==> src/rtl/shift_add_mult_ctrl_if.sv <==
// Control bundle between the shift-and-add sequencer and its datapath.
// slave: sequencer side (start/b_lsb in, controls out); master: datapath side.
interface shift_add_mult_ctrl_if;
  logic       start;
  logic       b_lsb;
  logic       clr_out;
  logic       ld_A;
  logic       ld_B;
  logic       add_en;
  logic [1:0] sh_ctrl;
  logic       ld_out;
  logic       busy;
  logic       done;
`ifdef SHIFT_ADD_MULT_ABORT_EN
  logic       abort;
  logic       aborted;

  modport master (
    output start, b_lsb, abort,
    input  clr_out, ld_A, ld_B, add_en,
    input  sh_ctrl, ld_out, busy, done,
    input  aborted
  );

  modport slave (
    input  start, b_lsb, abort,
    output clr_out, ld_A, ld_B, add_en,
    output sh_ctrl, ld_out, busy, done,
    output aborted
  );
`else
  modport master (
    output start, b_lsb,
    input  clr_out, ld_A, ld_B, add_en,
    input  sh_ctrl, ld_out, busy, done
  );

  modport slave (
    input  start, b_lsb,
    output clr_out, ld_A, ld_B, add_en,
    output sh_ctrl, ld_out, busy, done
  );
`endif
endinterface

==> src/rtl/shift_add_mult_ctrl.sv <==
// Shift-and-add multiplier sequencer: clear, load, WIDTH add/shift steps, store, done.
// Ports: clk; rst (async, active-low); bus (slave): start, b_lsb in;
//   clr_out, ld_A, ld_B, add_en, sh_ctrl, ld_out, busy, done out.
//   SHIFT_ADD_MULT_ABORT_EN adds abort in / aborted out and an ABORT state.
module shift_add_mult_ctrl #(
  parameter int WIDTH = 4,
  parameter int CNT_W = 3
) (
  input  logic                 clk,
  input  logic                 rst,
  shift_add_mult_ctrl_if.slave bus
);

  typedef enum logic [2:0] {
    IDLE  = 3'd0,
    INIT  = 3'd1,
    LOAD  = 3'd2,
    ADD   = 3'd3,
    SHIFT = 3'd4,
    STORE = 3'd5,
    DONE  = 3'd6
`ifdef SHIFT_ADD_MULT_ABORT_EN
    ,
    ABORT = 3'd7
`endif
  } state_t;

  state_t           state;
  state_t           state_n;
  logic [CNT_W-1:0] cnt;
  logic [CNT_W-1:0] cnt_n;
  logic             last;

  logic       clr;
  logic       ld;
  logic       add;
  logic [1:0] sh;
  logic       ldo;
  logic       dn;
`ifdef SHIFT_ADD_MULT_ABORT_EN
  logic       abt;
`endif

  assign last = (cnt == CNT_W'(WIDTH - 1));

  always_ff @(posedge clk or negedge rst) begin
    if (!rst) begin
      state <= IDLE;
      cnt   <= '0;
    end else begin
      state <= state_n;
      cnt   <= cnt_n;
    end
  end

  always_comb begin
    state_n = state;
    cnt_n   = cnt;
    clr     = 1'b0;
    ld      = 1'b0;
    add     = 1'b0;
    sh      = 2'b00;
    ldo     = 1'b0;
    dn      = 1'b0;
`ifdef SHIFT_ADD_MULT_ABORT_EN
    abt     = 1'b0;
`endif
    unique case (state)
      IDLE: begin
        if (bus.start) state_n = INIT;
      end
      INIT: begin
        clr     = 1'b1;
        state_n = LOAD;
      end
      LOAD: begin
        ld      = 1'b1;
        cnt_n   = '0;
        state_n = ADD;
      end
      ADD: begin
        add     = bus.b_lsb;
        state_n = SHIFT;
      end
      SHIFT: begin
        sh      = 2'b01;
        cnt_n   = cnt + CNT_W'(1);
        state_n = last ? STORE : ADD;
      end
      STORE: begin
        ldo     = 1'b1;
        state_n = DONE;
      end
      DONE: begin
        dn      = 1'b1;
        state_n = IDLE;
      end
`ifdef SHIFT_ADD_MULT_ABORT_EN
      ABORT: begin
        clr     = 1'b1;
        abt     = 1'b1;
        state_n = IDLE;
      end
`endif
      default: begin
        state_n = IDLE;
      end
    endcase
`ifdef SHIFT_ADD_MULT_ABORT_EN
    // Abort overrides every normal transition once an op is in flight.
    if (bus.abort && state != IDLE && state != DONE) begin
      state_n = ABORT;
    end
`endif
  end

  assign bus.clr_out = clr;
  assign bus.ld_A    = ld;
  assign bus.ld_B    = ld;
  assign bus.add_en  = add;
  assign bus.sh_ctrl = sh;
  assign bus.ld_out  = ldo;
  assign bus.done    = dn;
  assign bus.busy    = (state != IDLE);
`ifdef SHIFT_ADD_MULT_ABORT_EN
  assign bus.aborted = abt;
`endif

endmodule

==> src/flat_wrapper.sv <==
// flat-port wrapper written by rule: the top's interface ports become plain ports
module shift_add_mult_ctrl_flat 
#(
  parameter int WIDTH = 4,
  parameter int CNT_W = 3
)
  (clk, rst, bus_start, bus_b_lsb, bus_clr_out, bus_ld_A, bus_ld_B, bus_add_en, bus_sh_ctrl, bus_ld_out, bus_busy, bus_done);
  shift_add_mult_ctrl_if bus_i ();
  input  logic clk;
  input  logic rst;
  input wire logic [$bits(bus_i.start)-1:0] bus_start;
  input wire logic [$bits(bus_i.b_lsb)-1:0] bus_b_lsb;
  output wire logic [$bits(bus_i.clr_out)-1:0] bus_clr_out;
  output wire logic [$bits(bus_i.ld_A)-1:0] bus_ld_A;
  output wire logic [$bits(bus_i.ld_B)-1:0] bus_ld_B;
  output wire logic [$bits(bus_i.add_en)-1:0] bus_add_en;
  output wire logic [$bits(bus_i.sh_ctrl)-1:0] bus_sh_ctrl;
  output wire logic [$bits(bus_i.ld_out)-1:0] bus_ld_out;
  output wire logic [$bits(bus_i.busy)-1:0] bus_busy;
  output wire logic [$bits(bus_i.done)-1:0] bus_done;
  assign bus_i.start = bus_start;
  assign bus_i.b_lsb = bus_b_lsb;
  assign bus_clr_out = bus_i.clr_out;
  assign bus_ld_A = bus_i.ld_A;
  assign bus_ld_B = bus_i.ld_B;
  assign bus_add_en = bus_i.add_en;
  assign bus_sh_ctrl = bus_i.sh_ctrl;
  assign bus_ld_out = bus_i.ld_out;
  assign bus_busy = bus_i.busy;
  assign bus_done = bus_i.done;
  shift_add_mult_ctrl #(.WIDTH(WIDTH), .CNT_W(CNT_W)) u_core (.clk(clk), .rst(rst), .bus(bus_i));
endmodule
==> config.mk <==
export PLATFORM = ihp-sg13g2
export DESIGN_NAME = shift_add_mult_ctrl_flat
export DESIGN_NICKNAME = d
export VERILOG_FILES = /design/src/rtl/shift_add_mult_ctrl_if.sv /design/src/rtl/shift_add_mult_ctrl.sv /design/src/flat_wrapper.sv
export SDC_FILE = /design/constraint.sdc
export NUM_CORES = 1
export LEC_CHECK = 0
export BUFFER_PORTS_ARGS = -buffer_cell sg13g2_buf_2
export CORE_AREA = 30 30 93 96
export CTS_CLUSTER_SIZE = 7
export DETAILED_ROUTE_END_ITERATION = 6
export DIE_AREA = 0 0 123 126
export GPL_TIMING_DRIVEN = 0
export SYNTH_ARGS = -nofsm -noshare
export SYNTH_HDL_FRONTEND = slang
export SYNTH_SLANG_ARGS = --single-unit
==> constraint.sdc <==
create_clock -name clk -period 0.8 [get_ports clk]
set_input_delay 0.08 -clock clk [delete_from_list [all_inputs] [get_ports clk]]
set_output_delay 0.08 -clock clk [all_outputs]
set_load 0.05 [all_outputs]
Yosys cells after proc, flatten, opt, wreduce, memory -nomap -nowiden
Cells that the tools add are included.
- register bits: 6
- output and inout bits: 9
- logic and storage cells: 24
- add/subtract/negate cells: 1
- eq/ne operators: 8
- multiplexer cells: 10
- reductions and logical operators: 3
- operators with widths (cell ; count):
    one-hot mux 3 bit (6 select lines) ; 1
    == test 3 x 2 -> 1 bit (second input constant) ; 3
    == test 3 bit (second input constant) ; 3
    2-to-1 mux 1 bit ; 6
    2-to-1 mux 3 bit ; 2
    one-hot mux 3 bit (2 select lines) ; 1
    adder 3 x 1 -> 3 bit (second input constant) ; 1
    == test 3 x 1 -> 1 bit (second input constant) ; 1
    logical NOT 3 bit ; 1
    nonzero test 3 bit ; 1
    != test 2 bit (second input constant) ; 1
    nonzero test 2 bit ; 1

Logic depth before layout (Yosys ltp)
Gate-level depths: netlist (run 1).
- depth in word-level cells: 3
- depth in mapped cells: 5

Least setup slack after synthesis (run 1)
Ideal clock, no wire load.
- path kind: reg2out
- from: register u_core.state[2]
- to: output port bus_ld_B
- arrival time: 1032 ps
- required time: 720 ps
- setup slack: -312 ps
- stages on the path, launching flop included: 6
- path through: dfrbpq_1 buf_8 inv_1 nand2_1 nor2_1 buf_1
- cells in the longest elaborated chain, start to end: 2
- RTL lines (element ; line ; source):
    start: declaration ; shift_add_mult_ctrl.sv:28 ; state_t state;
    start signal: assignment ; shift_add_mult_ctrl.sv:51 ; state <= state_n;
    == test 3 x 2 -> 1 bit ; shift_add_mult_ctrl.sv:68 ; unique case (state)
    2-to-1 mux 1 bit ; shift_add_mult_ctrl.sv:68 ;
    end: declaration ; flat_wrapper.sv:15 ; output wire logic [$bits(bus_i.ld_B)-1:0] bus_ld_B;
No other way between the ends.

Final worst setup path (run 1)
- from: register u_core.state[1]
- to: output port bus_ld_B
Same word-level chain as after synthesis.

==> results.py, run 1 <==
metrics = {
    "timing": {
        "relSlewSlack": 0.9466,
        "clock_skew_ns": 0.001873,
        "slew_viol_final": 0,
        "fin_crit_sh": 1.035,
        "finalSetupViolCount": 7,
        "fmax_mhz": 1207,
        "drv_fanout": 0,
        "grt_setup_unrepaired": "yes",
        "fin_ws_ns": -0.02825,
        "hold_viol_final": 0,
        "layout_min_cycle_time_ns": 0.8282,
        "tightest_slew_ns": 0.1340,
    },
    "critical_path": {
        "r2r_cells": 6,
        "worstPathCellList": "buf_8 > buf_16 > inv_4 > nor2_2 > buf_2 > buf_8",
        "crit_path_frequent_cell": "buf_8",
        "cp_max_fo": 7,
        "max_stage_delay_ns": 0.19,
        "r2r_end": "u_core.cnt[1]",
        "startpoint": "u_core.state[1]",
        "r2r_slack_ns": 0.03,
        "crit_path_start_kind": "flip-flop",
        "critPathSlowestCell": "dfrbpq_2",
        "cp_num_buf_inv": 5,
        "cp.required_ns": 0.72,
        "cp-endpoint": "bus_ld_B",
        "crit_arrival_ns": 0.75,
        "crit_path_end_kind": "output pin",
        "critPathTopFamily": "buffers and inverters",
        "crit_type": "reg2out",
        "worstSetupPathDepth": 6,
        "r2r_start": "u_core.state[1]",
    },
    "yosys": {
        "ys_warn_count": 1,
        "synth_area_per_cell_um2": 14.55,
        "synth-seq-cells": 6,
        "netlist_area_um2": 698.5,
        "syn_inst": 48,
        "yosys.cell_types.count": 19,
        "yosysSeqAreaShare": 0.4208,
        "syn_nets": 52,
    },
    "routing": {
        "drcViolationCount": 0,
        "first_pass_iters": 3,
        "via_per_inst": 5.057,
        "antenna_left": 0,
        "first_iter_violations": 8,
        "routed_wl_um": 1994,
        "wl_per_cell_um": 22.66,
        "vias": 445,
    },
    "global_routing": {
        "grt_pass1_vias": 448,
        "grt_use_metal2": 0.03705,
        "gr-total-overflow": 0,
        "grt_max_degree": 9,
        "antenna_found_initial": 0,
        "grt_busiest_layer": "Metal2",
        "grt.metal4_usage": 0,
        "grt_pass1_wl_um": 2894,
        "metal3_usage": 0.03354,
        "grt_use_total": 0.01759,
    },
    "clock_network": {
        "root_buffer": "buf_2",
        "cts.sinks": 6,
        "cts_buffers": 3,
        "clockBufferDepth": 2,
        "clkSlewWorstSetupHoldPaths_ns": 0.04,
        "clk_latency_ns": 0.14,
        "cts_tree": "built",
        "htreeDepth": 1,
    },
    "die": {
        "tapCellCount": 0,
        "std_cell_rows": 17,
        "die_area_mm2": 0.01550,
        "die_x_um": 123,
        "fp.dieH_um": 126,
        "initial_core_util": 0.1742,
        "ios": 13,
        "core_mm2": 0.004010,
    },
    "cells_and_area": {
        "final_cell_mix": "20 x buf_1, 12 x buf_2, 11 x buf_8",
        "layout_commonest_cell": "buf_1",
        "drive_gt1_frac": 0.4545,
        "diodes": 0,
        "area_growth_pct": 80.52,
        "layout.nets": 94,
    },
    "hold_path": {
        "hp-class": "in2reg",
    },
    "power": {
        "internal_power_w": 0.001507,
        "switching_power_w": 0.0008973,
        "peakVddDrop_mv": 7.430,
        "netSwitchingFraction": 0.3732,
        "power_frac_clock": 0.058,
        "powerDensity_mw_per_mm2": 1907,
        "p_total_w": 0.002404,
        "seq_power_share": 0.291,
        "leakage_nw": 182.1,
        "comb_power_share": 0.651,
    },
    "status": {
        "violations": "negative setup slack",
        "outcome": "complete, but fails checks",
    },
    "placement": {
        "hpwl_um": 1235,
        "gp_congestion": 0.5194,
        "dp_slack_ns": -0.2193,
        "port_buffers": 11,
    },
    "job": {
        "drv_cap": 0,
    },
}
==> layout make-up <==
cell class / count / area [um^2]
tie: 1 / 7.258
sequential: 6 / 299.4
inverter: 4 / 47.17
buffer: 4 / 63.50
multi-input combinational: 33 / 348.4
clock buffer: 3 / 27.22
fill: 276 / 2749
timing repair buffer: 37 / 468.1
==> registers in the layout, indices dropped and copies added, names as in the netlist <==
register,cells
u_core.state,3
u_core.cnt,3
==> power by group through the flow <==
stage               clock network (W)  logic [W]  registers (W)
floorplan                           0   0.000679       0.000669
global placement                    0   0.000855       0.000688
detailed placement                  0   0.000890       0.000689
CTS                          0.000143    0.00147       0.000699
global route                 0.000156    0.00165       0.000716
finish                       0.000140    0.00157       0.000699
==> metrics by stage <==
stage                       util  std cells  cell area [um^2]  hold slack (ns)  setup TNS [ns]
after floorplan                -         48             718.5           0.1770         -0.1119
final                     0.3145         88              1261           0.1509         -0.1219
after global routing      0.3145         88              1261           0.1616         -0.5153
after global placement    0.2041         59             818.3           0.2952        -0.09735
after CTS                 0.2995         77              1201           0.1460         -0.3708
after detailed placement  0.2077         61             832.8           0.3023         -0.8613
==> timing repair <==
action                                  4_1_cts  5_1_grt
endpoints found under the setup margin       12       11
hold buffers                                  0        0
pin swaps                                     9        9
resized for setup                            39        4
setup buffers                                14       12
==> kinds of logic (layout without fill, tap and decap cells) <==
group	after synthesis	after routing	synth area share
flip-flops	6	6	0.4208
other	1	1	0.01039
buffers and inverters	8	48	0.1195
AO/OA/AOI/OAI	11	11	0.1558
multiplexers	1	1	0.02598
AND/OR/NAND/NOR	21	21	0.2676
==> tightest hold or removal path, delay by kind of cell <==
kind	cells	cell delay, ns
and+or+nand+nor	2	0.13
buffers and inverters	1	0.06
==> cell usage after synthesis (all sizes together) <==
cell    number  area, um^2
a21oi        3       27.22
a221oi       1       14.52
a22oi        2       21.70
and2         3       27.22
and3         1       12.70
buf          4       61.69
dfrbpq       6       293.9
inv          4       21.77
mux2         1       18.14
nand2        4       29.03
nand3        1       9.072
nand3b       1       12.70
nor2         4       32.66
nor2b        3       27.22
nor3         4       36.29
o21ai        5       45.36
tielo        1       7.258
==> worst min path at each step <==
stage	to	start	slack, ns	cells past startpoint
2_1_floorplan	u_core.cnt[0]	rst	0.18	0
3_3_place_gp	u_core.state[0]	bus_start	0.30	3
3_5_place_dp	u_core.state[0]	bus_start	0.30	3
4_1_cts	u_core.state[0]	bus_start	0.15	3
5_1_grt	u_core.state[0]	bus_start	0.16	3
6_report	u_core.state[0]	bus_start	0.15	3
==> per-layer routing <==
layer | wire, um | part of all wire | vias to the layer above
Metal5 | 0 | 0 | -
Metal4 | 22 | 0.011 | 0
Metal2 | 1034 | 0.52 | 194
Metal1 | - | - | 247
Metal3 | 937 | 0.47 | 4
Power figures use the tool's default switching activity.
==> run 2, diff against run 1 <==
clock period = 0.95 ns   (was 0.8 ns; I/O delays follow)
==> run 2 against run 1 <==
The flow now finishes without violations. Worst hold slack better by 0.027 ns. Worst setup slack better by 0.10 ns. First-iteration DRC count increased by 75%. Sequential power shrank 14%. Cell count shrank 27%. Combinational power decreased by 45%. Core utilization fell by 8.1 points. Clock skew fell by 0.0017 ns. Sequential cell count stayed put. Die area unchanged. Non-clock buffer count decreased by 24. Design area down 26%. Largest power group unchanged.
==> results.py, run 2 (synthesis results as in run 1) <==
metrics = {
    "die": {
        "fp.dieH_um": 126,
        "die_x_um": 123,
        "initial_core_util": 0.1742,
        "ios": 13,
        "std_cell_rows": 17,
        "die_area_mm2": 0.01550,
        "core_mm2": 0.004010,
        "tapCellCount": 0,
    },
    "clock_network": {
        "root_buffer": "buf_2",
        "clkSlewWorstSetupHoldPaths_ns": 0.04,
        "htreeDepth": 1,
        "cts_tree": "built",
        "cts_buffers": 3,
        "clockBufferDepth": 2,
        "clk_latency_ns": 0.14,
        "hold_buffers": 0,
        "cts.sinks": 6,
    },
    "critical_path": {
        "worstPathCellList": "buf_16 > nor2_1 > and3_1 > buf_8",
        "cp_max_fo": 8,
        "crit_arrival_ns": 0.78,
        "crit_type": "reg2out",
        "crit_path_start_kind": "flip-flop",
        "max_stage_delay_ns": 0.22,
        "cp.required_ns": 0.85,
        "critPathSlowestCell": "dfrbpq_2",
        "r2r_slack_ns": 0.18,
        "crit_path_end_kind": "output pin",
    },
    "cells_and_area": {
        "drive_gt1_frac": 0.4219,
        "layout_commonest_cell": "buf_2",
        "final_cell_mix": "12 x buf_2, 5 x o21ai_1, 4 x nor3_1, 4 x buf_8",
        "diodes": 0,
        "fillers": 292,
        "seq_area_um2": 299.4,
        "multi_input_area_um2": 321.1,
        "area_growth_pct": 34.03,
        "instances_no_fill": 64,
        "postLayoutCellArea_um2": 936.2,
        "reg.largest.list": "u_core.cnt (3), u_core.state (3)",
        "layout.nets": 70,
    },
    "global_routing": {
        "grt_use_total": 0.01456,
        "grt_max_degree": 9,
        "grt_pass1_vias": 370,
        "gr-total-overflow": 0,
        "grt_pass1_wl_um": 2412,
        "antenna_found_initial": 0,
    },
    "power": {
        "comb_power_share": 0.543,
        "switching_power_w": 0.0006085,
        "seq_power_share": 0.382,
        "peakVddDrop_mv": 14.58,
        "leakage_nw": 196.1,
        "p_total_w": 0.001578,
        "power_frac_clock": 0.075,
        "powerDensity_mw_per_mm2": 1686,
        "netSwitchingFraction": 0.3855,
        "internal_power_w": 0.0009696,
    },
    "placement": {
        "placedCellCount": 61,
        "gp_congestion": 0.5236,
        "port_buffers": 11,
        "hpwl_um": 1254,
        "placed_area_um2": 818.3,
    },
    "timing": {
        "grt_setup_unrepaired": "no",
        "finalSetupViolCount": 0,
        "fin_crit_sh": 0.9230,
        "slew_viol_final": 0,
        "tightest_slew_ns": 0.1592,
        "clock_skew_ns": 0.0001311,
        "layout_min_cycle_time_ns": 0.8769,
        "tns_ns": 0,
        "drv_fanout": 0,
        "hold_viol_final": 0,
        "relSlewSlack": 0.9365,
        "fmax_mhz": 1140,
    },
    "routing": {
        "route.metal3.wl_um": 840,
        "routed-wl-metal4_um": 9,
        "drcViolationCount": 0,
        "vias": 346,
        "wl_per_cell_um": 24.59,
        "routed_wl_um": 1574,
        "first_pass_iters": 4,
        "antenna_left": 0,
        "wirelength_metal2_um": 724,
        "via_per_inst": 5.406,
        "first_iter_violations": 14,
    },
    "job": {
        "drv_cap": 0,
    },
    "hold_path": {
        "hp-class": "in2async",
    },
    "status": {
        "outcome": "finished clean",
    },
}
-- run 2: timing repair --
action	CTS	global route
resized for setup	14	6
endpoints found under the setup margin	7	5
setup buffers	0	1
pin swaps	0	1
-- run 2: worst paths after layout --
check / startpoint / to / cells past startpoint
hold reg to reg: u_core.state[0] / u_core.state[0] / 1
min in group clk: bus_start / u_core.state[0] / 3
max in group asynchronous: rst / u_core.state[2] / 1
setup / recovery: u_core.state[2] / bus_add_en / 4
setup reg to reg: u_core.cnt[0] / u_core.state[2] / 3
hold / removal: rst / u_core.state[0] / 1
-- run 2: final cells by class --
| type | instances | share of cell area |
|---|---|---|
| Sequential cell | 6 | 0.3198 |
| Timing Repair Buffer | 14 | 0.2248 |
| Tie cell | 1 | 0.007752 |
| Inverter | 4 | 0.03295 |
| Buffer | 3 | 0.04264 |
| Multi-Input combinational cell | 33 | 0.3430 |
| Clock buffer | 3 | 0.02907 |
-- run 2: metal layers --
layer	global-route usage	vias to the layer above	share of wire
Metal2	0.02808	148	0.46
Metal1	-	196	-
Metal4	0	0	0.0057
Metal5	0	-	0
Metal3	0.02972	2	0.53
-- run 2: metrics by stage --
step	worst slack [ns]	hold WS [ns]	utilization
CTS	0.002657	0.1742	0.2249
finish	0.07312	0.1781	0.2335
global route	0.004863	0.1674	0.2335
global placement	0.09810	0.3096	0.2005
floorplan	0.01914	0.1920	-
detailed placement	-0.03867	0.3138	0.2041
-- run 2: worst max-delay path: cells and delay by family (launching register included) --
family | cells | cell delay (ns)
flops | 1 | 0.22
simple gates | 2 | 0.23
buf+inv | 2 | 0.18
-- run 2: power by group through the flow --
| stage | sequential, W | combinational, W | clock, W |
|---|---|---|---|
| detailed placement | 0.000583 | 0.000728 | 0 |
| global route | 0.000618 | 0.000926 | 0.000131 |
| global placement | 0.000579 | 0.000704 | 0 |
| CTS | 0.000593 | 0.000812 | 0.000121 |
| finish | 0.000603 | 0.000858 | 0.000118 |
| floorplan | 0.000563 | 0.000557 | 0 |
==> run 3, diff against run 2 <==
clock period = 0.9 ns   (was 0.95 ns; I/O delays follow)
==> run 3 against run 2 <==
Sequential share of layout area shrank 5.3 points. Critical path depth grew 3. Routed wire length grew 16%. Sequential power grew 2%. Worst setup slack lost 0.062 ns. Core utilization grew 4.7 points. Power grew 21%. First-iteration DRC count is the same. Count of clock-buffer cells in the layout is the same. Design area grew 20%. Sequential cell count is the same. Via count grew 16%.
==> results.py, run 3 (synthesis results as in run 1) <==
metrics = {
    "placement": {
        "dp_slack_ns": -0.1293,
        "gp_congestion": 0.5194,
        "placed_area_um2": 832.8,
        "port_buffers": 11,
        "placedCellCount": 61,
        "hpwl_um": 1235,
    },
    "hold_path": {
        "hp-class": "in2reg",
    },
    "routing": {
        "route.metal3.wl_um": 894,
        "antenna_left": 0,
        "drcViolationCount": 0,
        "via_per_inst": 5.234,
        "wirelength_metal2_um": 929,
        "routed_wl_um": 1832,
        "first_pass_iters": 3,
        "wl_per_cell_um": 23.79,
        "first_iter_violations": 14,
        "routed-wl-metal4_um": 9,
        "vias": 403,
    },
    "die": {
        "tapCellCount": 0,
        "std_cell_rows": 17,
        "die_x_um": 123,
        "initial_core_util": 0.1742,
        "die_area_mm2": 0.01550,
        "fp.dieH_um": 126,
        "core_mm2": 0.004010,
        "ios": 13,
    },
    "global_routing": {
        "antenna_found_initial": 0,
        "grt_use_total": 0.01546,
        "grt.metal4_usage": 0,
        "metal3_usage": 0.03129,
        "grt_pass1_vias": 392,
        "grt_max_degree": 9,
        "grt_busiest_layer": "Metal3",
        "gr-total-overflow": 0,
        "grt_pass1_wl_um": 2548,
        "grt_use_metal2": 0.03018,
    },
    "timing": {
        "finalSetupViolCount": 0,
        "slew_viol_final": 0,
        "grt_setup_unrepaired": "yes",
        "layout_min_cycle_time_ns": 0.8893,
        "relSlewSlack": 0.9450,
        "drv_fanout": 0,
        "fin_ws_ns": 0.01067,
        "fin_crit_sh": 0.9881,
        "tightest_slew_ns": 0.1379,
        "clock_skew_ns": 0.0003867,
        "fmax_mhz": 1124,
        "hold_viol_final": 0,
    },
    "critical_path": {
        "r2r_end": "u_core.cnt[1]",
        "r2r_start": "u_core.state[2]",
        "r2r_slack_ns": 0.14,
        "critPathSlowestCell": "dfrbpq_2",
        "cp-endpoint": "bus_ld_B",
        "crit_path_start_kind": "flip-flop",
        "crit_type": "reg2out",
        "cp.required_ns": 0.81,
        "crit_arrival_ns": 0.80,
        "max_stage_delay_ns": 0.19,
        "crit_path_frequent_cell": "buf_8",
        "crit_path_end_kind": "output pin",
        "cp_max_fo": 7,
        "worstPathCellList": "buf_8 > buf_16 > inv_8 > nand2_2 > nor2_2 > buf_2 > buf_8",
        "r2r_cells": 6,
        "startpoint": "u_core.state[2]",
    },
    "power": {
        "seq_power_share": 0.320,
        "leakage_nw": 188.7,
        "netSwitchingFraction": 0.3819,
        "peakVddDrop_mv": 9.468,
        "comb_power_share": 0.614,
        "powerDensity_mw_per_mm2": 1706,
        "switching_power_w": 0.0007316,
        "p_total_w": 0.001916,
        "power_frac_clock": 0.065,
        "internal_power_w": 0.001184,
    },
    "cells_and_area": {
        "area_growth_pct": 60.78,
        "multi_input_area_um2": 344.7,
        "reg.largest.list": "u_core.cnt (3), u_core.state (3)",
        "instances_no_fill": 77,
        "postLayoutCellArea_mm2": 0.001123,
        "final_cell_mix": "14 x buf_1, 9 x buf_2, 8 x buf_8",
        "fillers": 280,
        "fin_util": 0.2801,
        "layout_commonest_cell": "buf_1",
        "seq_area_um2": 299.4,
        "layout.nets": 83,
        "diodes": 0,
        "drive_gt1_frac": 0.4416,
    },
    "status": {
        "outcome": "finished clean",
    },
    "clock_network": {
        "htreeDepth": 1,
        "clockBufferDepth": 2,
        "cts_buffers": 3,
        "root_buffer": "buf_2",
        "clkSlewWorstSetupHoldPaths_ns": 0.04,
        "cts_tree": "built",
        "cts.sinks": 6,
        "clk_latency_ns": 0.14,
    },
    "job": {
        "drv_cap": 0,
    },
}
-- run 3: cell count changes in the layout (fill, tap and decap cells not counted), moves of 2 or more --
cell / delta
buf_1: +12
nor3_2: +2
nor3_1: -2
buf_2: -3
buf_8: +4
-- run 3: area by class of cell --
type / instances / area share
multi-input cells: 33 / 0.3069
repair buffers: 26 / 0.3037
flip-flops and latches: 6 / 0.2666
plain buffers: 4 / 0.05654
inverters: 4 / 0.03554
clock buffers: 3 / 0.02423
tie cells: 1 / 0.006462
-- run 3: critical path: cells and delay by family (launching register included) --
kind          cells  cell delay (ns)
simple gates      2             0.11
buf+inv           5             0.35
flops             1             0.19
-- run 3: what timing repair did --
| item | 4_1_cts | 5_1_grt |
|---|---|---|
| hold buffers | 0 | 0 |
| gates resized for setup | 20 | 11 |
| endpoints found under the setup margin | 7 | 5 |
| pin swaps | 2 | 2 |
| setup buffers | 3 | 10 |
| cloned | 0 | 0 |
-- run 3: worst min path at each step --
stage | slack [ns] | endpoint | startpoint | cells after the start
finish | 0.16 | u_core.state[0] | bus_start | 3
global route | 0.17 | u_core.state[0] | bus_start | 3
CTS | 0.16 | u_core.state[0] | bus_start | 3
detailed placement | 0.31 | u_core.state[0] | bus_start | 3
global placement | 0.31 | u_core.state[0] | bus_start | 3
floorplan | 0.19 | u_core.cnt[0] | rst | 0
-- run 3: power by group through the flow --
stage / Combinational (W) / Clock (W) / Sequential (W)
global placement: 0.000760 / 0 / 0.000611
finish: 0.00118 / 0.000125 / 0.000614
floorplan: 0.000604 / 0 / 0.000595
global route: 0.00125 / 0.000140 / 0.000625
detailed placement: 0.000791 / 0 / 0.000612
CTS: 0.000991 / 0.000127 / 0.000617
-- run 3: per-stage QoR --
step                        TNS, ns  hold slack, ns
after floorplan            -0.02186          0.1870
after global placement            0          0.3052
after detailed placement    -0.2299          0.3123
after CTS                 -0.006618          0.1563
after global routing        -0.1258          0.1727
final                             0          0.1630
-- run 3: routing by layer --
metal,vias to the layer above,share of wire
Metal2,178,0.51
Metal3,2,0.49
Metal5,-,0
Metal4,0,0.0049
Metal1,223,-
